`src/rtl/lc4_pipe_pkg.sv`:
```
// Shared LC4 pipeline definitions: ISA opcodes, reset constants and decoded-control records.
package lc4_pipe_pkg;

    localparam logic [15:0] LC4_NOP    = 16'h0000;
    localparam logic [15:0] LC4_RST_PC = 16'h8200;

    localparam logic [3:0] OP_BR      = 4'h0;
    localparam logic [3:0] OP_ARITH   = 4'h1;
    localparam logic [3:0] OP_CMP     = 4'h2;
    localparam logic [3:0] OP_JSR     = 4'h4;
    localparam logic [3:0] OP_LOGIC   = 4'h5;
    localparam logic [3:0] OP_LDR     = 4'h6;
    localparam logic [3:0] OP_STR     = 4'h7;
    localparam logic [3:0] OP_RTI     = 4'h8;
    localparam logic [3:0] OP_CONST   = 4'h9;
    localparam logic [3:0] OP_SHIFT   = 4'hA;
    localparam logic [3:0] OP_JMP     = 4'hC;
    localparam logic [3:0] OP_HICONST = 4'hD;
    localparam logic [3:0] OP_TRAP    = 4'hF;

    typedef struct packed {
        logic [2:0] rs_sel;
        logic [2:0] rt_sel;
        logic [2:0] rd_sel;
        logic       rs_re;
        logic       rt_re;
        logic       rd_we;
        logic       is_load;
        logic       is_store;
        logic       is_branch;
    } lc4_ctl_t;

    // Subset carried into D/X; read enables only matter for hazard detection in decode.
    typedef struct packed {
        logic [2:0] rs_sel;
        logic [2:0] rt_sel;
        logic [2:0] rd_sel;
        logic       rd_we;
        logic       is_load;
        logic       is_store;
        logic       is_branch;
    } lc4_dx_ctl_t;

endpackage

```
`src/rtl/lc4_decoder.sv`:
```
// Pure combinational LC4 instruction decoder: 16-bit insn -> register selectors and control flags.
module lc4_decoder
    import lc4_pipe_pkg::*;
(
    input  logic [15:0] i_insn,
    output lc4_ctl_t    o_ctl
);

    always_comb begin
        // NOTE: every field gets a default first so no path through the case can infer a latch.
        o_ctl        = '0;
        o_ctl.rs_sel = i_insn[8:6];
        o_ctl.rt_sel = i_insn[2:0];
        o_ctl.rd_sel = i_insn[11:9];
        case (i_insn[15:12])
            // BR with an empty NZP mask (including NOP) never consults the condition codes.
            OP_BR:      o_ctl.is_branch = (i_insn[11:9] != 3'b000);
            OP_ARITH: begin
                o_ctl.rs_re = 1'b1;
                o_ctl.rt_re = ~i_insn[5];
                o_ctl.rd_we = 1'b1;
            end
            OP_CMP: begin
                o_ctl.rs_sel = i_insn[11:9];
                o_ctl.rs_re  = 1'b1;
                o_ctl.rt_re  = ~i_insn[8];
            end
            OP_JSR: begin
                o_ctl.rs_re  = ~i_insn[11];
                o_ctl.rd_sel = 3'd7;
                o_ctl.rd_we  = 1'b1;
            end
            OP_LOGIC: begin
                o_ctl.rs_re = 1'b1;
                o_ctl.rt_re = ~i_insn[5] && (i_insn[4:3] != 2'b01);
                o_ctl.rd_we = 1'b1;
            end
            OP_LDR: begin
                o_ctl.rs_re   = 1'b1;
                o_ctl.rd_we   = 1'b1;
                o_ctl.is_load = 1'b1;
            end
            OP_STR: begin
                o_ctl.rt_sel   = i_insn[11:9];
                o_ctl.rs_re    = 1'b1;
                o_ctl.rt_re    = 1'b1;
                o_ctl.is_store = 1'b1;
            end
            OP_RTI: begin
                o_ctl.rs_sel = 3'd7;
                o_ctl.rs_re  = 1'b1;
            end
            OP_CONST:   o_ctl.rd_we = 1'b1;
            OP_SHIFT: begin
                o_ctl.rs_re = 1'b1;
                o_ctl.rt_re = (i_insn[5:4] == 2'b11);
                o_ctl.rd_we = 1'b1;
            end
            OP_JMP:     o_ctl.rs_re = ~i_insn[11];
            OP_HICONST: begin
                o_ctl.rs_sel = i_insn[11:9];
                o_ctl.rs_re  = 1'b1;
                o_ctl.rd_we  = 1'b1;
            end
            OP_TRAP: begin
                o_ctl.rd_sel = 3'd7;
                o_ctl.rd_we  = 1'b1;
            end
            default: ;
        endcase
    end

endmodule

```
`src/rtl/lc4_decode_stage.sv`:
```
// LC4 decode stage: F/D latch, decode, WD bypass, load-use stall, flush and D/X latch.
// Optional stall/flush performance counters are built when LC4_DECODE_PERF_EN is defined.
module lc4_decode_stage
    import lc4_pipe_pkg::*;
#(
    parameter int            n      = 16,
    parameter logic [n-1:0]  RST_PC = n'(LC4_RST_PC)
) (
    input  logic         clk,
    input  logic         rst_n,
    input  logic         gwe,
    input  logic [n-1:0] i_f_insn,
    input  logic [n-1:0] i_f_pc,
    input  logic         i_f_valid,
    output logic         o_stall,
    input  logic         i_flush,
    output logic [2:0]   o_rs_sel,
    output logic [2:0]   o_rt_sel,
    input  logic [n-1:0] i_rs_data,
    input  logic [n-1:0] i_rt_data,
    input  logic [2:0]   i_w_rd,
    input  logic         i_w_we,
    input  logic [n-1:0] i_w_data,
    output logic         o_dx_valid,
    output logic [n-1:0] o_dx_insn,
    output logic [n-1:0] o_dx_pc,
    output logic [2:0]   o_dx_rs_sel,
    output logic [2:0]   o_dx_rt_sel,
    output logic [2:0]   o_dx_rd_sel,
    output logic [n-1:0] o_dx_rs_data,
    output logic [n-1:0] o_dx_rt_data,
    output logic         o_dx_rd_we,
    output logic         o_dx_is_load,
    output logic         o_dx_is_store,
    output logic         o_dx_is_branch,
    output logic [15:0]  o_stall_cnt,
    output logic [15:0]  o_flush_cnt
);

    localparam logic [n-1:0] NOP = n'(LC4_NOP);

    logic              fd_valid_q, fd_valid_d;
    logic [n-1:0]      fd_insn_q, fd_insn_d;
    logic [n-1:0]      fd_pc_q, fd_pc_d;
    logic              dx_valid_q, dx_valid_d;
    logic [n-1:0]      dx_insn_q, dx_insn_d;
    logic [n-1:0]      dx_pc_q, dx_pc_d;
    lc4_dx_ctl_t       dx_ctl_q, dx_ctl_d;
    logic [n-1:0]      dx_rs_data_q, dx_rs_data_d;
    logic [n-1:0]      dx_rt_data_q, dx_rt_data_d;

    lc4_ctl_t          fd_ctl;
    logic [n-1:0]      rs_byp, rt_byp;
    logic              load_use;

    lc4_decoder u_decoder (
        .i_insn (fd_insn_q[15:0]),
        .o_ctl  (fd_ctl)
    );

    // The regfile returns the old value during its own write cycle, so forward WD here.
    assign rs_byp = (i_w_we && i_w_rd == fd_ctl.rs_sel) ? i_w_data : i_rs_data;
    assign rt_byp = (i_w_we && i_w_rd == fd_ctl.rt_sel) ? i_w_data : i_rt_data;

    // A store's data operand is consumed late enough to be forwarded after the load.
    assign load_use = fd_valid_q && dx_valid_q && dx_ctl_q.is_load && dx_ctl_q.rd_we &&
                      ((fd_ctl.rs_re && fd_ctl.rs_sel == dx_ctl_q.rd_sel) ||
                       (fd_ctl.rt_re && fd_ctl.rt_sel == dx_ctl_q.rd_sel && !fd_ctl.is_store) ||
                       fd_ctl.is_branch);

    assign o_stall = load_use && !i_flush;

    always_comb begin
        fd_valid_d = fd_valid_q;
        fd_insn_d  = fd_insn_q;
        fd_pc_d    = fd_pc_q;
        if (i_flush) begin
            fd_valid_d = 1'b0;
            fd_insn_d  = NOP;
            fd_pc_d    = RST_PC;
        end else if (!o_stall) begin
            fd_valid_d = i_f_valid;
            fd_insn_d  = i_f_valid ? i_f_insn : NOP;
            fd_pc_d    = i_f_valid ? i_f_pc : RST_PC;
        end

        dx_valid_d   = 1'b0;
        dx_insn_d    = NOP;
        dx_pc_d      = RST_PC;
        dx_ctl_d     = '0;
        dx_rs_data_d = '0;
        dx_rt_data_d = '0;
        if (!i_flush && !o_stall && fd_valid_q) begin
            dx_valid_d         = 1'b1;
            dx_insn_d          = fd_insn_q;
            dx_pc_d            = fd_pc_q;
            dx_ctl_d.rs_sel    = fd_ctl.rs_sel;
            dx_ctl_d.rt_sel    = fd_ctl.rt_sel;
            dx_ctl_d.rd_sel    = fd_ctl.rd_sel;
            dx_ctl_d.rd_we     = fd_ctl.rd_we;
            dx_ctl_d.is_load   = fd_ctl.is_load;
            dx_ctl_d.is_store  = fd_ctl.is_store;
            dx_ctl_d.is_branch = fd_ctl.is_branch;
            dx_rs_data_d       = rs_byp;
            dx_rt_data_d       = rt_byp;
        end
    end

    always_ff @(posedge clk or negedge rst_n) begin
        if (!rst_n) begin
            fd_valid_q   <= 1'b0;
            fd_insn_q    <= NOP;
            fd_pc_q      <= RST_PC;
            dx_valid_q   <= 1'b0;
            dx_insn_q    <= NOP;
            dx_pc_q      <= RST_PC;
            dx_ctl_q     <= '0;
            dx_rs_data_q <= '0;
            dx_rt_data_q <= '0;
        end else if (gwe) begin
            // NOTE: non-blocking updates so every latch samples the pre-edge values of the others.
            fd_valid_q   <= fd_valid_d;
            fd_insn_q    <= fd_insn_d;
            fd_pc_q      <= fd_pc_d;
            dx_valid_q   <= dx_valid_d;
            dx_insn_q    <= dx_insn_d;
            dx_pc_q      <= dx_pc_d;
            dx_ctl_q     <= dx_ctl_d;
            dx_rs_data_q <= dx_rs_data_d;
            dx_rt_data_q <= dx_rt_data_d;
        end
    end

`ifdef LC4_DECODE_PERF_EN
    logic [15:0] stall_cnt_q, stall_cnt_d;
    logic [15:0] flush_cnt_q, flush_cnt_d;

    always_comb begin
        stall_cnt_d = stall_cnt_q;
        flush_cnt_d = flush_cnt_q;
        if (o_stall && stall_cnt_q != 16'hFFFF)
            stall_cnt_d = stall_cnt_q + 16'd1;
        if (i_flush && fd_valid_q && flush_cnt_q != 16'hFFFF)
            flush_cnt_d = flush_cnt_q + 16'd1;
    end

    always_ff @(posedge clk or negedge rst_n) begin
        if (!rst_n) begin
            stall_cnt_q <= 16'h0000;
            flush_cnt_q <= 16'h0000;
        end else if (gwe) begin
            stall_cnt_q <= stall_cnt_d;
            flush_cnt_q <= flush_cnt_d;
        end
    end

    assign o_stall_cnt = stall_cnt_q;
    assign o_flush_cnt = flush_cnt_q;
`else
    assign o_stall_cnt = 16'h0000;
    assign o_flush_cnt = 16'h0000;
`endif

    assign o_rs_sel       = fd_ctl.rs_sel;
    assign o_rt_sel       = fd_ctl.rt_sel;
    assign o_dx_valid     = dx_valid_q;
    assign o_dx_insn      = dx_insn_q;
    assign o_dx_pc        = dx_pc_q;
    assign o_dx_rs_sel    = dx_ctl_q.rs_sel;
    assign o_dx_rt_sel    = dx_ctl_q.rt_sel;
    assign o_dx_rd_sel    = dx_ctl_q.rd_sel;
    assign o_dx_rs_data   = dx_rs_data_q;
    assign o_dx_rt_data   = dx_rt_data_q;
    assign o_dx_rd_we     = dx_ctl_q.rd_we;
    assign o_dx_is_load   = dx_ctl_q.is_load;
    assign o_dx_is_store  = dx_ctl_q.is_store;
    assign o_dx_is_branch = dx_ctl_q.is_branch;

endmodule
```
`config.mk`:
```
export PLATFORM = ihp-sg13g2
export DESIGN_NAME = lc4_decode_stage
export DESIGN_NICKNAME = d
export VERILOG_FILES = /design/src/rtl/lc4_pipe_pkg.sv /design/src/rtl/lc4_decoder.sv /design/src/rtl/lc4_decode_stage.sv
export SDC_FILE = /design/constraint.sdc
export NUM_CORES = 1
export LEC_CHECK = 0
export ABC_AREA = 0
export BUFFER_PORTS_ARGS = -buffer_cell sg13g2_buf_2
export CORE_MARGIN = 17
export CORE_UTILIZATION = 35
export CTS_CLUSTER_DIAMETER = 30
export DETAILED_ROUTE_END_ITERATION = 10
export PLACE_DENSITY = 0.6
export SKIP_CTS_REPAIR_TIMING = 1
export SYNTH_ARGS = -nofsm -noshare
export SYNTH_HDL_FRONTEND = slang
export SYNTH_SLANG_ARGS = --single-unit
```
`constraint.sdc`:
```
create_clock -name clk -period 4.3 [get_ports clk]
set_clock_uncertainty 0.1 [all_clocks]
set_input_delay 0.215 -clock clk [delete_from_list [all_inputs] [get_ports clk]]
set_output_delay 0.215 -clock clk [all_outputs]
set_load 0.01 [all_outputs]
```
`ihp-sg13g2_excerpts/config.mk`:
```
# Some lines of ihp-sg13g2/config.mk
# A value set with ?= is a default, which the design's own settings replace.
export DONT_USE_CELLS += \
sg13g2_lgcp_1 \
sg13g2_sighold \
sg13g2_slgcp_1 \
sg13g2_dfrbp_2
export IO_PLACER_V ?= Metal2
export IO_PLACER_H ?= Metal3
export MIN_ROUTING_LAYER    ?= Metal2
export MAX_ROUTING_LAYER    ?= Metal5
```
`ihp-sg13g2_excerpts/tech.lef`:
```
# Some lines of ihp-sg13g2/lef/sg13g2_tech.lef
LAYER Metal1
  TYPE ROUTING ;
  DIRECTION HORIZONTAL ;
  PITCH 0.42 ;
  WIDTH 0.16 ;
END Metal1
LAYER Metal2
  TYPE ROUTING ;
  DIRECTION VERTICAL ;
  PITCH 0.48 ;
  WIDTH 0.20 ;
END Metal2
LAYER Metal3
  TYPE ROUTING ;
  DIRECTION HORIZONTAL ;
  PITCH 0.42 ;
  WIDTH 0.20 ;
END Metal3
LAYER Metal4
  TYPE ROUTING ;
  DIRECTION VERTICAL ;
  PITCH 0.48 ;
  WIDTH 0.20 ;
END Metal4
LAYER Metal5
  TYPE ROUTING ;
  DIRECTION HORIZONTAL ;
  PITCH 0.42 ;
  WIDTH 0.20 ;
END Metal5
# Some lines of ihp-sg13g2/lef/sg13g2_stdcell.lef
SITE CoreSite
  CLASS CORE ;
  SIZE 0.48 BY 3.78 ;
END CoreSite
```
`ihp-sg13g2_excerpts/setRC.tcl`:
```
# Some lines of ihp-sg13g2/setRC.tcl
# Resistance in kohm and capacitance in pF, per um of wire. Final timing uses extracted values instead.
set_layer_rc -layer Metal2 -resistance 2.53519E-03 -capacitance 1.69121E-04
set_layer_rc -layer Metal3 -resistance 1.54329E-03 -capacitance 1.82832E-04
set_layer_rc -layer Metal4 -resistance 6.31424E-04 -capacitance 1.66454E-04
set_layer_rc -layer Metal5 -resistance 6.84051E-04 -capacitance 8.57431E-05
set_wire_rc -signal -resistance 2.07259E-03 -capacitance 1.73072E-04
set_wire_rc -clock -resistance 2.48603E-03 -capacitance 1.44812E-04
```
`ihp-sg13g2_excerpts/cells.lib`:
```
/* Parts of the Liberty data used for synthesis and timing (excerpt, values as in the source).
   Cells: for some kinds of gate, the type with the most instances after synthesis of run 1. Some
   cells of the worst setup path after synthesis of run 1 are included. Delay tables are given for
   some arcs of that path, cut to the rows and columns near its slews and loads. The other tables
   are samples, cut to their first index points. Other cells, attributes and tables are omitted. */
/* ihp-sg13g2/lib/sg13g2_stdcell_typ_1p20V_25C.lib */
library (sg13g2_stdcell_typ_1p20V_25C) {
  delay_model : table_lookup;
  capacitive_load_unit (1,pf);
  leakage_power_unit : "1pW";
  time_unit : "1ns";
  voltage_unit : "1V";
  nom_temperature : 25;
  nom_voltage : 1.2;
  operating_conditions (sg13g2_stdcell_typ_1p20V_25C) {
    process : 1;
    temperature : 25;
    voltage : 1.2;
  }
  lu_table_template (TIMING_DELAY_7x7ds1) {
    variable_1 : input_net_transition;
    variable_2 : total_output_net_capacitance;
  }
  power_lut_template (passive_POWER_7x1ds1) {
    variable_1 : input_transition_time;
  }
  cell (sg13g2_buf_8) {
    area : 23.5872;
    pin (X) {
      direction : "output";
      function : "A";
      timing () {
        related_pin : "A";
        timing_sense : positive_unate;
        timing_type : combinational;
        cell_fall (TIMING_DELAY_7x7ds1) {
          index_1 ("0.0186, 0.0966, 0.174");
          index_2 ("0.001, 0.1872");
          values ( \
            "0.0630408, 0.128584", \
            "0.100198, 0.166951", \
            "0.124937, 0.193854" \
          );
        }
      }
    }
    pin (A) {
      direction : "input";
      capacitance : 0.00856578;
      rise_capacitance : 0.00870885;
      fall_capacitance : 0.00842272;
    }
  }
  cell (sg13g2_dfrbpq_1) {
    area : 48.9888;
    cell_leakage_power : 510.516;
    pin (Q) {
      direction : "output";
      function : "IQ";
      timing () {
        related_pin : "CLK";
        timing_sense : non_unate;
        timing_type : rising_edge;
        cell_rise (TIMING_DELAY_7x7ds1) {
          index_1 ("0.0186, 0.0966");
          index_2 ("0.001, 0.0234");
          values ( \
            "0.156312, 0.221556", \
            "0.193883, 0.259702" \
          );
        }
      }
    }
    pin (CLK) {
      direction : "input";
      capacitance : 0.00276968;
      rise_capacitance : 0.00296935;
      fall_capacitance : 0.00253673;
      internal_power () {
        rise_power (passive_POWER_7x1ds1) {
          index_1 ("0.0186, 0.0966");
          values ( \
            "0.0110468, 0.0106605" \
          );
        }
      }
    }
    pin (D) {
      direction : "input";
      capacitance : 0.00141962;
      rise_capacitance : 0.00140953;
      fall_capacitance : 0.00142972;
    }
    pin (RESET_B) {
      direction : "input";
      capacitance : 0.00508666;
      rise_capacitance : 0.00509659;
      fall_capacitance : 0.00507838;
    }
    ff (IQ,IQN) {
      clear : "RESET_B'";
      clocked_on : "CLK";
      next_state : "D";
    }
  }
  cell (sg13g2_nand2_1) {
    area : 7.2576;
    cell_leakage_power : 81.2456;
    pin (Y) {
      direction : "output";
      function : "!(A*B)";
    }
    pin (A) {
      direction : "input";
      capacitance : 0.00288593;
      rise_capacitance : 0.00292764;
      fall_capacitance : 0.00284422;
    }
    pin (B) {
      direction : "input";
      capacitance : 0.00297812;
      rise_capacitance : 0.00309603;
      fall_capacitance : 0.0028602;
    }
  }
  cell (sg13g2_nand3_1) {
    area : 9.072;
    pin (Y) {
      direction : "output";
      function : "!(A*B*C)";
      timing () {
        related_pin : "B";
        timing_sense : negative_unate;
        timing_type : combinational;
        cell_fall (TIMING_DELAY_7x7ds1) {
          index_1 ("0.0186, 0.0966");
          index_2 ("0.001, 0.0234, 0.039");
          values ( \
            "0.0533148, 0.188643, 0.281644", \
            "0.0793009, 0.223065, 0.316535" \
          );
        }
      }
    }
    pin (A) {
      direction : "input";
      capacitance : 0.00287977;
      rise_capacitance : 0.00291574;
      fall_capacitance : 0.0028438;
    }
    pin (B) {
      direction : "input";
      capacitance : 0.00300949;
      rise_capacitance : 0.00311491;
      fall_capacitance : 0.00290407;
    }
    pin (C) {
      direction : "input";
      capacitance : 0.00297917;
      rise_capacitance : 0.00310025;
      fall_capacitance : 0.00285809;
    }
  }
  cell (sg13g2_o21ai_1) {
    area : 9.072;
    cell_leakage_power : 126.64;
    pin (Y) {
      direction : "output";
      function : "!((A1+A2)*B1)";
    }
    pin (A1) {
      direction : "input";
      capacitance : 0.00337155;
      rise_capacitance : 0.00346418;
      fall_capacitance : 0.00327892;
    }
    pin (A2) {
      direction : "input";
      capacitance : 0.0033406;
      rise_capacitance : 0.00352754;
      fall_capacitance : 0.00315366;
    }
    pin (B1) {
      direction : "input";
      capacitance : 0.00320963;
      rise_capacitance : 0.00329962;
      fall_capacitance : 0.00311964;
    }
  }
  cell (sg13g2_or2_1) {
    area : 9.072;
    pin (X) {
      direction : "output";
      function : "(A+B)";
      timing () {
        related_pin : "A";
        timing_sense : positive_unate;
        timing_type : combinational;
        cell_rise (TIMING_DELAY_7x7ds1) {
          index_1 ("0.0186, 0.0966");
          index_2 ("0.001, 0.0234");
          values ( \
            "0.0563667, 0.122341", \
            "0.0935304, 0.160028" \
          );
        }
      }
    }
    pin (A) {
      direction : "input";
      capacitance : 0.00246875;
      rise_capacitance : 0.0024593;
      fall_capacitance : 0.00247819;
    }
    pin (B) {
      direction : "input";
      capacitance : 0.00229712;
      rise_capacitance : 0.00234896;
      fall_capacitance : 0.00224527;
    }
  }
}
```
Word level (Yosys, flattened, before mapping). Index checks and enable logic that the tools add are counted.

Add/sub/neg operators: 0. $mul: 0. Divide/modulo/power cells: 0. $lt $le $gt $ge: 0. Equal/unequal tests: 19. Shift operators: 0. Mux-type cells: 25. Bitwise logic cells: 3. Reduce and logical (&&, ||, !) cells: 26.

Operators by type and width (count): $mux W16 (12); $eq A4 B4 Y1 const B (6); $eq A4 B3 Y1 const B (4); $reduce_or A8 Y1 (2); $logic_and A1 B1 Y1 (13); $mux W13 (1); $eq A3 B3 Y1 (4); $mux W1 (7); $mux W3 (2); $pmux W3 S2 (1); $reduce_or A2 Y1 (3); $pmux W1 S5 (1); $eq A4 B1 Y1 const B (1); $eq A4 B2 Y1 const B (1); $logic_not A4 Y1 (1); $ne A2 B1 Y1 const B (2); $logic_not A1 Y1 (3); $not A1 Y1 (3); $reduce_bool A3 Y1 (1); $eq A2 B2 Y1 const B (1); $logic_or A1 B1 Y1 (2); $pmux W1 S2 (1); $reduce_and A2 Y1 (1).

Register bits: 111. Bits in latches: 0. RAM bits: 0. Bits in read-only memories: 0. Bits of input ports: 89. Output and inout port bits: 117. Logic and storage cells: 88. Memories kept: 0.

Logic depth before layout (Yosys ltp). Gate-level depths: netlist of run 1.

Depth after elaboration: 13. Mapped depth: 12. Depth with buffers taken out: 7.

Cells and area by module. Synthesis of run 1 repeated with hierarchy kept, for this count alone.

Cell total of the unflattened synthesis: 965. Area total of the unflattened synthesis: 13918.8 um^2.

Modules (own cells, without submodules): lc4_decode_stage (times used 1, cells an instance 898, area an instance 13247.5 um^2, seq. area each 5437.8 um^2); lc4_decoder (times used 1, cells an instance 67, area an instance 671.3 um^2, seq. area each 0.0 um^2).

Worst setup path after synthesis of run 1. OpenSTA, ideal clock, no wires.

Kind: register to register. Start: reg fd_insn_q[15]. End: reg fd_insn_q[13]. Arrival time: 1516 ps. Required time: 4081 ps. Slack: 2565 ps. Stages on the path, launching flop included: 13. Path buffers: 5. Clock period less this slack: 1735 ps. Cells stage by stage: dfrbpq_1 > buf_4 > or2_1 > buf_4 > nor2_1 > a221oi_1 > a22oi_1 > nand4_1 > buf_8 > nand3_1 > buf_8 > buf_8 > mux2_1.

Cells in the longest elaborated chain, start to end: 11.

Ends and longest elaborated chain: start: declaration (RTL line lc4_decode_stage.sv:43) `logic [n-1:0] fd_insn_q, fd_insn_d;`; start signal: assignment (RTL line lc4_decode_stage.sv:123) `fd_insn_q <= fd_insn_d;`; $eq A4 B2 Y1 or $eq A4 B4 Y1 (tied branches) (RTL line lc4_decoder.sv:15) `case (i_insn[15:12])`; $reduce_or A2 Y1 (no line); $pmux W3 S2 * (RTL line lc4_decoder.sv:15); named net o_rs_sel[1] (RTL line lc4_decode_stage.sv:17) `output logic [2:0] o_rs_sel,`; $eq A3 B3 Y1 * (RTL line lc4_decode_stage.sv:67) `((fd_ctl.rs_re && fd_ctl.rs_sel == dx_ctl_q.rd_sel) ||`; $logic_and A1 B1 Y1 * (RTL line lc4_decode_stage.sv:67); $logic_or A1 B1 Y1 * (RTL line lc4_decode_stage.sv:67); $logic_or A1 B1 Y1 * (RTL line lc4_decode_stage.sv:68) `(fd_ctl.rt_re && fd_ctl.rt_sel == dx_ctl_q.rd_sel && !fd_ctl.is_store) ||`; $logic_and A1 B1 Y1 * (RTL line lc4_decode_stage.sv:66) `assign load_use = fd_valid_q && dx_valid_q && dx_ctl_q.is_load && dx_ctl_q.rd_we &&`; $logic_and A1 B1 Y1 * (RTL line lc4_decode_stage.sv:71) `assign o_stall = load_use && !i_flush;`; $ne A2 B1 Y1 (no line) *; $reduce_and A2 Y1 (no line) *.

Mark *: on every way through the listed nets, which the timed path passes. The rest lies on a longest branch. A chain may end at the register's enable or synchronous reset.

Final worst setup path of run 1.
Start: reg fd_insn_q[12]. End: reg fd_pc_q[10].

Cells in the longest elaborated chain, start to end: 11.

Ends and longest elaborated chain: $eq A4 B2 Y1, or another cell as far along (RTL line lc4_decoder.sv:15); $reduce_or A2 Y1 (no line) or $mux W3 (tied branches); $pmux W3 S2 or $eq A3 B3 Y1 (tied branches) (RTL line lc4_decoder.sv:15, lc4_decode_stage.sv:68); $eq A3 B3 Y1 or $logic_and A1 B1 Y1 (tied branches) (RTL line lc4_decode_stage.sv:67, lc4_decode_stage.sv:68); $logic_and A1 B1 Y1 (on tied branches) (RTL line lc4_decode_stage.sv:67, lc4_decode_stage.sv:68); $logic_or A1 B1 Y1 (RTL line lc4_decode_stage.sv:67); $logic_or A1 B1 Y1 * (RTL line lc4_decode_stage.sv:68); $logic_and A1 B1 Y1 * (RTL line lc4_decode_stage.sv:66); $logic_and A1 B1 Y1 * (RTL line lc4_decode_stage.sv:71); $ne A2 B1 Y1 (no line) *; $reduce_and A2 Y1 (no line) *; end signal: assignment (RTL line lc4_decode_stage.sv:124) `fd_pc_q <= fd_pc_d;`; end: declaration (RTL line lc4_decode_stage.sv:44) `logic [n-1:0] fd_pc_q, fd_pc_d;`.

Every way passes the cells marked *; elsewhere a longest branch is shown, timed or not.

Cells and area after synthesis of run 1, for the excerpt's cell types.
Cells by type: dfrbpq_1 (count 111, area 5437.8 um^2); nand2_1 (count 106, area 769.3 um^2); o21ai_1 (count 92, area 834.6 um^2); nand3_1 (count 29, area 263.1 um^2); buf_8 (count 7, area 165.1 um^2); or2_1 (count 7, area 63.5 um^2); other types (26) (count 318, area 3436.2 um^2); all cells (count 670, area 10969.6 um^2).

Slew, load and delay along the worst setup path after synthesis of run 1. OpenSTA, ideal clock, no wires.

Kind: register to register. Launch clock arrival: 0.0000 ns.

Arcs: dfrbpq_1 (arc CLK to Q, edge in and out rise to rise, input transition 0.0000 ns, load capacitance 0.0039 pF, cell delay 0.1557 ns); buf_4 (arc A to X, edge in and out rise to rise, input transition 0.0281 ns, load capacitance 0.0191 pF, cell delay 0.0908 ns); or2_1 (arc A to X, edge in and out rise to rise, input transition 0.0367 ns, load capacitance 0.0039 pF, cell delay 0.0734 ns); buf_4 (arc A to X, edge in and out rise to rise, input transition 0.0273 ns, load capacitance 0.0206 pF, cell delay 0.0916 ns); nor2_1 (arc B to Y, edge in and out rise to fall, input transition 0.0381 ns, load capacitance 0.0111 pF, cell delay 0.0534 ns); a221oi_1 (arc A2 to Y, edge in and out fall to rise, input transition 0.0548 ns, load capacitance 0.0194 pF, cell delay 0.2970 ns); a22oi_1 (arc A2 to Y, edge in and out rise to fall, input transition 0.3073 ns, load capacitance 0.0054 pF, cell delay 0.1508 ns); nand4_1 (arc A to Y, edge in and out fall to rise, input transition 0.0964 ns, load capacitance 0.0087 pF, cell delay 0.0805 ns); buf_8 (arc A to X, edge in and out rise to rise, input transition 0.0693 ns, load capacitance 0.0336 pF, cell delay 0.0933 ns); nand3_1 (arc B to Y, edge in and out rise to fall, input transition 0.0322 ns, load capacitance 0.0084 pF, cell delay 0.1032 ns); buf_8 (arc A to X, edge in and out fall to fall, input transition 0.1011 ns, load capacitance 0.0403 pF, cell delay 0.1157 ns); buf_8 (arc A to X, edge in and out fall to fall, input transition 0.0331 ns, load capacitance 0.0500 pF, cell delay 0.0873 ns); mux2_1 (arc S to X, edge in and out fall to rise, input transition 0.0345 ns, load capacitance 0.0014 pF, cell delay 0.1236 ns).

Arrival time: 1.5163 ns. Required time: 4.0808 ns. Slack: 2.5645 ns.

==> results.json, run 1 <==
{
  "ys_seq_elements": 111,
  "cpPeakStageDelay_ps": 230,
  "tap_cells": 0,
  "worst_ep_arrival_time_ps": 2660,
  "drt_iter0_drc": 240,
  "regToRegStartpoint": "fd_insn_q[12]$_DFFE_PN0P_",
  "tightest_slew_ps": 336,
  "cp_top_family": "buffers and inverters",
  "drive_above_1_share_pct": 21.9,
  "hpwlAfterDp_um": 21900,
  "clkSlewWorstSetupHoldPaths_ps": 30,
  "io_pins": 206,
  "crit_path_cell_trace": "buf_1 -> nand3_1 -> o21ai_1 -> a221oi_1 -> a22oi_1 -> nand4_1 -> nand3_1 -> buf_1 -> buf_1 -> buf_1 -> mux2_1",
  "fin_nets": 970,
  "tritoncts": "done",
  "wire_per_inst_um": 30.1,
  "start_util_pct": 35.7,
  "synth_top_area_cell": "dfrbpq_1",
  "finalSetupViolations": 0,
  "critPathBufInv": 4,
  "cellPowerDensity_nw_per_um2": 193,
  "cellLeakagePower_nw": 1160,
  "drt-pass1-iter-count": 4,
  "hp-class": "input port to flip-flop",
  "fmax_ghz": 0.388,
  "clock_sinks": 111,
  "crit_path_frequent_cell": "buf_1",
  "ys_top_cells_by_count": "dfrbpq_1 (111), nand2_1 (106), o21ai_1 (92), mux2_1 (65), buf_1 (59)",
  "clock-root-buffer": "buf_8",
  "portBuffers": 173,
  "rsz0062_at_grt": "false",
  "yosysWarnings": 1,
  "status": "finished, violations left",
  "drc_errors": 0,
  "antenna_found_initial": 0,
  "synthCells": 670,
  "fill_cells": 1920,
  "violations": "max-fanout violations",
  "r2r-end": "fd_pc_q[10]$_DFFE_PN0P_",
  "die_area_um2": 44500,
  "clock_latency_ps": 300,
  "viasPerCell": 5.84,
  "grt_use_total_pct": 7.82,
  "die_w_um": 211,
  "hold_viol_final": 0,
  "synth_cell_types": 32,
  "synth-seq-area-share_pct": 49.6,
  "slew_headroom_pct": 86.6,
  "route.vias.total": 5137,
  "whs_endpoint": "fd_pc_q[15]$_DFFE_PN1P_",
  "syn_to_final_growth_pct": 20.7,
  "period_needed_ps": 2580,
  "required_ps": 4380,
  "hold_start": "i_f_pc[15]",
  "period_share_pct": 60.0,
  "drv_fanout": 1,
  "cts_made_buffers": 17,
  "insertedDiodeCount": 0,
  "finalSetupTns_ps": 0,
  "hold_slack_ps": 30.7,
  "grt_pass1_wl_um": 38900,
  "startpoint_type": "flip-flop",
  "yosysMostFrequentCell": "dfrbpq_1",
  "htree_num_levels": 4,
  "die_h_um": 211,
  "rows": 46,
  "path_max_fanout": 8,
  "fp.coreArea_um2": 30700,
  "drv_slew": 0,
  "routed-wl-metal4_um": 609,
  "gp_congestion": 0.532,
  "grt_pass1_vias": 5457,
  "clk_path_buf_depth": 2,
  "yosysTopAreaCellShare_pct": 49.6,
  "r2r_cells": 11,
  "max_cap_violations": 0,
  "synth_area_per_cell_um2": 16.4,
  "metal3WireLength_um": 12300,
  "routed.top_layer": "Metal4",
  "grt_max_degree": 17,
  "hold_depth": 3,
  "criticalPathCategory": "flip-flop to flip-flop",
  "ir_drop_v": 0.00179,
  "grt_overflow": 0,
  "crit_slowest_cell": "buf_1",
  "drt-metal2-wl_um": 13500,
  "drt_wl_total_um": 26500,
  "synth_ff_type": "dfrbpq_1",
  "synthesis.area_um2": 11000,
  "yosys-top-cells-area": "dfrbpq_1 (50%), mux2_1 (11%), o21ai_1 (7.6%)",
  "crit_path_end_kind": "flip-flop",
  "ant_nets": 0,
  "r2r_setup_slack_ps": 1720
}
area by class of cell:
class	count	area, um2	area share, %
clock buffer	17	749	5.66
clock inverter	1	5.44	0.0411
inverter	52	283	2.14
multi-input combinational	418	4410	33.3
sequential	111	5440	41.1
tie	32	232	1.75
timing repair buffer	249	2130	16.1
cell usage in the layout, fill, tap and decap left out, types with 7 or more instances in the layout:
cell type | synthesis | layout
buf_2 | 14 | 173
dfrbpq_1 | 111 | 111
nand2_1 | 106 | 106
o21ai_1 | 92 | 92
buf_1 | 59 | 75
mux2_1 | 65 | 65
inv_1 | 52 | 53
tielo | 1 | 32
and2_1 | 31 | 31
nand3_1 | 29 | 29
a221oi_1 | 20 | 20
buf_16 | 0 | 16
nand4_1 | 10 | 10
a21oi_1 | 8 | 8
a22oi_1 | 8 | 8
or2_1 | 7 | 7
a21o_1 | 7 | 7
flip-flops by register name, summed over array words and instances (netlist names):
name	count
fd_insn_q	16
o_dx_rt_sel	3
o_dx_rs_sel	3
o_dx_rt_data	16
o_dx_rd_sel	3
o_dx_is_load	1
o_dx_valid	1
fd_pc_q	16
o_dx_is_store	1
fd_valid_q	1
o_dx_pc	16
o_dx_insn	16
o_dx_is_branch	1
o_dx_rd_we	1
o_dx_rs_data	16
cell families (layout without fill, tap and decap cells):
| logic type | count (synthesis) | in the layout | synth area share, % |
|---|---|---|---|
| flops | 111 | 111 | 49.6 |
| other cells | 1 | 32 | 0.0662 |
| buf+inv | 140 | 319 | 10.2 |
| compound gates | 136 | 136 | 12.7 |
| mux | 65 | 65 | 10.8 |
| simple gates | 213 | 213 | 16.2 |
| xor+xnor | 4 | 4 | 0.529 |
tightest hold or removal path, delay by kind of cell:
kind | cells | cell delay (ps)
mux | 1 | 100
buf+inv | 1 | 50
simple gates | 1 | 30
report_power, final:
part,switching [mW],internal (mW)
Sequential,0.0194,1.45
Combinational,0.134,0.104
Clock,0.291,0.558
stage by stage:
stage               setup WS [ps]  power (mW)  cell area, um2  cells  util, %
floorplan                    2560        1.63           11200    701        -
global placement             1820        1.72           12500    861     40.6
detailed placement           1760        1.72           12500    861     40.6
CTS                          1750        2.57           13200    879     43.1
global route                 1490        2.64           13200    880     43.1
finish                       1720        2.56           13200    880     43.1
routing by layer:
layer	global-route usage, %	vias to the layer above
Metal5	0	-
Metal4	0	0
Metal3	13.0	102
Metal2	18.9	2339
Metal1	-	2696
worst max-delay path by stage:
stage	from	endpoint	cells after the start	slack, ps
6_report	fd_insn_q[12]$_DFFE_PN0P_	fd_pc_q[10]$_DFFE_PN0P_	11	1720
4_1_cts	fd_insn_q[12]$_DFFE_PN0P_	fd_pc_q[6]$_DFFE_PN0P_	11	1750
3_3_place_gp	fd_insn_q[12]$_DFFE_PN0P_	fd_pc_q[5]$_DFFE_PN0P_	11	1820
5_1_grt	fd_insn_q[12]$_DFFE_PN0P_	fd_pc_q[10]$_DFFE_PN0P_	11	1490
3_5_place_dp	fd_insn_q[12]$_DFFE_PN0P_	fd_pc_q[6]$_DFFE_PN0P_	11	1760
2_1_floorplan	fd_insn_q[15]$_DFFE_PN0P_	fd_insn_q[13]$_DFFE_PN0P_	12	2560
No activity file was read; power rests on OpenSTA's default activity.
==> run 2, diff against run 1 <==
--- a/config.mk
+++ b/config.mk
@@ -5,13 +5,13 @@
 export SDC_FILE = /design/constraint.sdc
 export NUM_CORES = 1
 export LEC_CHECK = 0
-export ABC_AREA = 0
+export ABC_AREA = 1
 export BUFFER_PORTS_ARGS = -buffer_cell sg13g2_buf_2
 export CORE_MARGIN = 17
 export CORE_UTILIZATION = 35
 export CTS_CLUSTER_DIAMETER = 30
 export DETAILED_ROUTE_END_ITERATION = 10
-export PLACE_DENSITY = 0.6
+export PLACE_DENSITY = 0.63
 export SKIP_CTS_REPAIR_TIMING = 1
 export SYNTH_ARGS = -nofsm -noshare
 export SYNTH_HDL_FRONTEND = slang
==> constraint.sdc (replaced) <==
create_clock -name clk -period 2.2 [get_ports clk]
set_clock_uncertainty 0.1 [all_clocks]
set_input_delay 0.11 -clock clk [delete_from_list [all_inputs] [get_ports clk]]
set_output_delay 0.11 -clock clk [all_outputs]
set_load 0.01 [all_outputs]
==> run 2 against run 1 <==
Against the previous run: the run ends with negative hold slack, max-fanout violations unresolved; final area is 0.67% higher; non-clock buffer count is 57 higher; via count is 3.6% lower; largest cell class unchanged; largest power group unchanged.
==> results.json, run 2 <==
{
  "grt_use_total_pct": 7.50,
  "mostFrequentLayoutCell": "buf_2",
  "utilization_pct": 47.2,
  "synth_ff_type": "dfrbpq_1",
  "mostFrequentLayoutCells": "buf_2 (178), o21ai_1 (111), dfrbpq_1 (111), nand2_1 (107)",
  "tap_cells": 0,
  "synth-seq-area-share_pct": 53.5,
  "required_ps": 2260,
  "drt-pass1-iter-count": 4,
  "critPathBufInv": 4,
  "violations": "negative hold slack, max-fanout violations",
  "ys_seq_elements": 111,
  "antenna_found_initial": 0,
  "clk_path_buf_depth": 2,
  "synthesis.area_um2": 10200,
  "place_inst": 837,
  "crit_slowest_cell": "dfrbpq_1",
  "synthCells": 631,
  "cellLeakagePower_nw": 1020,
  "tritoncts": "done",
  "start_util_pct": 35.9,
  "cts_made_buffers": 17,
  "wire_per_inst_um": 26.9,
  "period_share_pct": 89.7,
  "hp-class": "input port to flip-flop",
  "fp.coreArea_um2": 28300,
  "drive_above_1_share_pct": 27.2,
  "gp_congestion": 0.514,
  "synth_area_per_cell_um2": 16.1,
  "rows": 44,
  "htree_num_levels": 4,
  "route.vias.total": 4950,
  "die_w_um": 204,
  "drv_slew": 0,
  "ir_drop_v": 0.00244,
  "hold_slack_ps": -20.4,
  "hpwlAfterDp_um": 19600,
  "finalSetupTns_ps": 0,
  "drt_wl_total_um": 24800,
  "startpoint_type": "flip-flop",
  "path_max_fanout": 8,
  "rsz0062_at_grt": "false",
  "viasPerCell": 5.38,
  "io_pins": 206,
  "max_cap_violations": 0,
  "ys_top_cells_by_count": "dfrbpq_1 (111), o21ai_1 (111), nand2_1 (107), inv_1 (64), nor2_1 (49)",
  "period_needed_ps": 1970,
  "finalSetupViolations": 0,
  "insertedDiodeCount": 0,
  "synth_top_area_cell": "dfrbpq_1",
  "synth_cell_types": 31,
  "yosys-top-cells-area": "dfrbpq_1 (54%), o21ai_1 (9.9%), nand2_1 (7.6%)",
  "clock-root-buffer": "buf_8",
  "drt_iter0_drc": 206,
  "clock_sinks": 111,
  "drc_errors": 0,
  "criticalPathCategory": "flip-flop to flip-flop",
  "crit_path_end_kind": "flip-flop",
  "status": "finished, violations left",
  "finalNonFillerCells": 920,
  "die_area_um2": 41800,
  "cp_top_family": "simple AND/OR/NAND/NOR gates",
  "fin_nets": 1010,
  "clkSlewWorstSetupHoldPaths_ps": 30,
  "yosysWarnings": 1,
  "placedInstanceArea_um2": 11500,
  "tightest_slew_ps": 280,
  "ant_nets": 0,
  "slew_headroom_pct": 88.8,
  "clock_latency_ps": 300,
  "cpPeakStageDelay_ps": 270,
  "drv_fanout": 1,
  "portBuffers": 173,
  "yosysTopAreaCellShare_pct": 53.5,
  "grt_max_degree": 17,
  "fin_area_um2": 13300,
  "hold_viol_final": 3,
  "crit_path_cell_trace": "inv_8 -> nor2_2 -> inv_2 -> nor2_2 -> nand2_2 -> o21ai_1 -> xnor2_1 -> nor2_1 -> nor2_2 -> nand2_2 -> a21oi_2 -> nand2_2 -> buf_4 -> buf_1 -> o21ai_1",
  "grt_pass1_wl_um": 35000,
  "fmax_ghz": 0.507,
  "cellPowerDensity_nw_per_um2": 371,
  "die_h_um": 204,
  "worst_ep_arrival_time_ps": 2040,
  "syn_to_final_growth_pct": 31.2,
  "grt_pass1_vias": 4921,
  "grt_overflow": 0
}
## run 2: area by class of cell
type,count,area (um2)
clock buffer,17,749
clock inverter,1,5.44
fill,1679,14900
inverter,71,414
multi-input combinational,382,3350
sequential,111,5440
tie,32,232
timing repair buffer,306,3150
## run 2: worst paths after layout
path | startpoint | cells past startpoint | to | slack [ps]
max | fd_insn_q[14]$_DFFE_PN0P_ | 15 | o_dx_rt_data[14]$_DFFE_PN0P_ | 230
min | i_rt_data[6] | 3 | o_dx_rt_data[6]$_DFFE_PN0P_ | -20
max reg2reg | fd_insn_q[14]$_DFFE_PN0P_ | 15 | o_dx_rt_data[14]$_DFFE_PN0P_ | 230
min reg2reg | o_dx_rt_sel[2]$_DFFE_PN0P_ | 2 | o_dx_rt_sel[2]$_DFFE_PN0P_ | 190
max in group asynchronous | rst_n | 3 | o_dx_rs_data[12]$_DFFE_PN0P_ | 1460
min in group asynchronous | rst_n | 2 | fd_insn_q[11]$_DFFE_PN0P_ | 90
## run 2: tightest hold or removal path: stages
cell and delay [ps]:
buf_2 60, a21oi_1 100, o21ai_1 70
## run 2: stage by stage
stage | power, mW | hold WS (ps) | setup WS, ps
after floorplan | 3.09 | 103 | 540
after global routing | 5.10 | -0.203 | 16.0
after global placement | 3.24 | 171 | 274
final | 4.95 | -20.4 | 227
after detailed placement | 3.24 | 176 | 228
after CTS | 4.91 | -157 | 217
## run 2: per-layer routing
metal   wire length, um  share of wire [%]  vias to the layer above  GRT usage (%)
Metal2            13600                 55                     2233           18.9
Metal3            10400                 42                      107           11.8
Metal1                -                  -                     2608              -
Metal4              792                3.2                        2         0.0957
Metal5               14              0.057                        -              0
## run 2: cells by family (layout without fill, tap and decap cells)
kind of cell              count (synthesis)  in the layout  synth area share (%)
xor gates and xnor gates                  9              9                  1.29
other                                     1             32                0.0714
DFF                                     111            111                  53.5
buffers and inverters                   137            395                  13.5
AOI/OAI and AO/OA                       152            152                  13.7
and+or+nand+nor                         221            221                  17.9
## run 2: report_power, final
part           internal [mW]  switching, mW
clock                   1.09          0.567
sequential              2.82         0.0266
combinational          0.200          0.241
total                   4.11          0.835
==> run 3, diff against run 2 <==
--- a/config.mk
+++ b/config.mk
@@ -5,13 +5,13 @@
 export SDC_FILE = /design/constraint.sdc
 export NUM_CORES = 1
 export LEC_CHECK = 0
-export ABC_AREA = 1
+export ABC_AREA = 0
 export BUFFER_PORTS_ARGS = -buffer_cell sg13g2_buf_2
 export CORE_MARGIN = 17
 export CORE_UTILIZATION = 35
 export CTS_CLUSTER_DIAMETER = 30
 export DETAILED_ROUTE_END_ITERATION = 10
-export PLACE_DENSITY = 0.63
+export PLACE_DENSITY = 0.62
 export SKIP_CTS_REPAIR_TIMING = 1
 export SYNTH_ARGS = -nofsm -noshare
 export SYNTH_HDL_FRONTEND = slang
==> run 3 against run 2 <==
Against the previous run: the flow finishes with violations (max-fanout violations); die area up 6.6%; final area increased by 9.9%; clock power hardly changed; register-to-register slack got worse by 60 ps; non-clock buffer count up 32; sequential cell count did not move; sequential power is essentially flat; critical path type unchanged; largest power group unchanged; highest routed layer is now Metal4.
==> results.json, run 3 (same netlist as run 1, synthesis figures left out) <==
{
  "status": "finished, violations left",
  "violations": "max-fanout violations",
  "die_area_um2": 44500,
  "place_inst": 878,
  "viasPerCell": 5.63,
  "switching_share_pct": 17.4,
  "ant_nets": 0,
  "fin_area_um2": 14600,
  "cts_made_buffers": 17,
  "finalSetupViolations": 0,
  "crit_path_frequent_cell": "nand3_1",
  "wire_per_inst_um": 28.5,
  "crit_path_cell_trace": "buf_2 -> buf_1 -> nor2b_2 -> nand3_1 -> nand3_1 -> and4_1 -> buf_1 -> nand3_1 -> a221oi_1 -> mux2_1",
  "placedInstanceArea_um2": 12700,
  "hp-class": "input port to flip-flop",
  "drt_iter0_drc": 248,
  "required_ps": 2280,
  "cellLeakagePower_nw": 1100,
  "p_comb_share_pct": 11.2,
  "grt_pass1_vias": 5510,
  "rsz0062_at_grt": "false",
  "metal3WireLength_um": 12200,
  "tap_cells": 0,
  "fp.coreArea_um2": 30700,
  "drv_slew": 0,
  "power_frac_clock_pct": 32.4,
  "drive_above_1_share_pct": 21.9,
  "fill_cells": 1818,
  "hold_start": "i_rt_data[12]",
  "utilization_pct": 47.7,
  "period_needed_ps": 2030,
  "htree_num_levels": 4,
  "clock-root-buffer": "buf_8",
  "crit_path_end_kind": "flip-flop",
  "routed-wl-metal4_um": 1010,
  "clock_latency_ps": 300,
  "tritoncts": "done",
  "power_switching_mw": 0.886,
  "route.vias.total": 5452,
  "drt-metal2-wl_um": 14400,
  "drt_wl_total_um": 27700,
  "ir_drop_v": 0.00441,
  "cpPeakStageDelay_ps": 280,
  "grt_use_total_pct": 7.90,
  "portBuffers": 173,
  "finalSetupTns_ps": 0,
  "drt-pass1-iter-count": 4,
  "die_w_um": 211,
  "hpwlAfterDp_um": 22000,
  "grt_pass1_wl_um": 39400,
  "clock_sinks": 111,
  "hold_viol_final": 0,
  "drc_errors": 0,
  "path_max_fanout": 8,
  "grt_max_degree": 17,
  "syn_to_final_growth_pct": 33.5,
  "power_mw": 5.10,
  "tightest_slew_ps": 310,
  "period_share_pct": 92.4,
  "clk_path_buf_depth": 2,
  "cp-startpoint": "fd_insn_q[14]$_DFFE_PN0P_",
  "clkSlewWorstSetupHoldPaths_ps": 30,
  "power_frac_seq_pct": 56.3,
  "slew_headroom_pct": 87.7,
  "worst_ep_arrival_time_ps": 2110,
  "mostFrequentLayoutCell": "buf_2",
  "crit_slowest_cell": "and4_1",
  "antenna_found_initial": 0,
  "fin_nets": 1059,
  "start_util_pct": 35.7,
  "regToRegStartpoint": "fd_insn_q[14]$_DFFE_PN0P_",
  "grt_overflow": 0,
  "max_cap_violations": 0,
  "drv_fanout": 1,
  "startpoint_type": "flip-flop",
  "fmax_ghz": 0.492,
  "io_pins": 206,
  "die_h_um": 211,
  "gp_congestion": 0.528,
  "rows": 46,
  "criticalPathCategory": "flip-flop to flip-flop",
  "insertedDiodeCount": 0,
  "p_int_mw": 4.21,
  "cellPowerDensity_nw_per_um2": 348,
  "finalNonFillerCells": 969,
  "mostFrequentLayoutCells": "buf_2 (183), dfrbpq_1 (111), nand2_1 (106), o21ai_1 (92), buf_1 (79)"
}
[run 3: per-stage QoR]
| step | hold WS (ps) | worst slack, ps |
|---|---|---|
| 2_1_floorplan | 107 | 465 |
| 3_3_place_gp | 178 | 133 |
| 3_5_place_dp | 180 | 106 |
| 4_1_cts | -91.7 | 80.0 |
| 5_1_grt | 5.82 | 18.8 |
| 6_report | 24.0 | 167 |
[run 3: path summary, 6_finish.rpt]
check / to / slack [ps] / depth (start not counted)
min: o_dx_rt_data[12]$_DFFE_PN0P_ / 20 / 4
max: o_dx_rt_data[5]$_DFFE_PN0P_ / 170 / 10
max in group asynchronous: fd_insn_q[10]$_DFFE_PN0P_ / 1050 / 5
min in group asynchronous: o_dx_rt_data[10]$_DFFE_PN0P_ / 340 / 2
max reg2reg: o_dx_rt_data[5]$_DFFE_PN0P_ / 170 / 10
min reg2reg: o_dx_insn[13]$_DFFE_PN0P_ / 190 / 2
[run 3: final cells by class]
type / instances / area (um2) / share of cell area (%)
flip-flops and latches: 111 / 5440 / 37.1
multi-input cells: 418 / 4420 / 30.1
repair buffers: 338 / 3520 / 24.1
clock buffers: 17 / 749 / 5.12
inverters: 52 / 283 / 1.93
tie cells: 32 / 232 / 1.59
clock inverters: 1 / 5.44 / 0.0372
[run 3: power groups by stage]
stage	combinational [mW]	sequential, mW	clock, mW
2_1_floorplan	0.291	2.89	0
3_3_place_gp	0.488	2.90	0
4_1_cts	0.491	2.87	1.69
5_1_grt	0.626	2.88	1.75
6_report	0.572	2.87	1.65
3_5_place_dp	0.490	2.90	0
[run 3: layer usage]
metal / vias to the layer above / global-route usage [%] / part of all wire [%]
Metal5: - / 0 / 0
Metal4: 0 / 0.0694 / 3.7
Metal3: 125 / 12.9 / 44
Metal2: 2449 / 19.4 / 52
Metal1: 2878 / - / -
[run 3: worst max-delay path, delay by kind of cell (launching register included)]
family	cells	cell delay (ps)
buffers and inverters	3	460
AO/OA/AOI/OAI	1	150
flip-flops	1	220
AND/OR/NAND/NOR	5	850
multiplexers	1	130
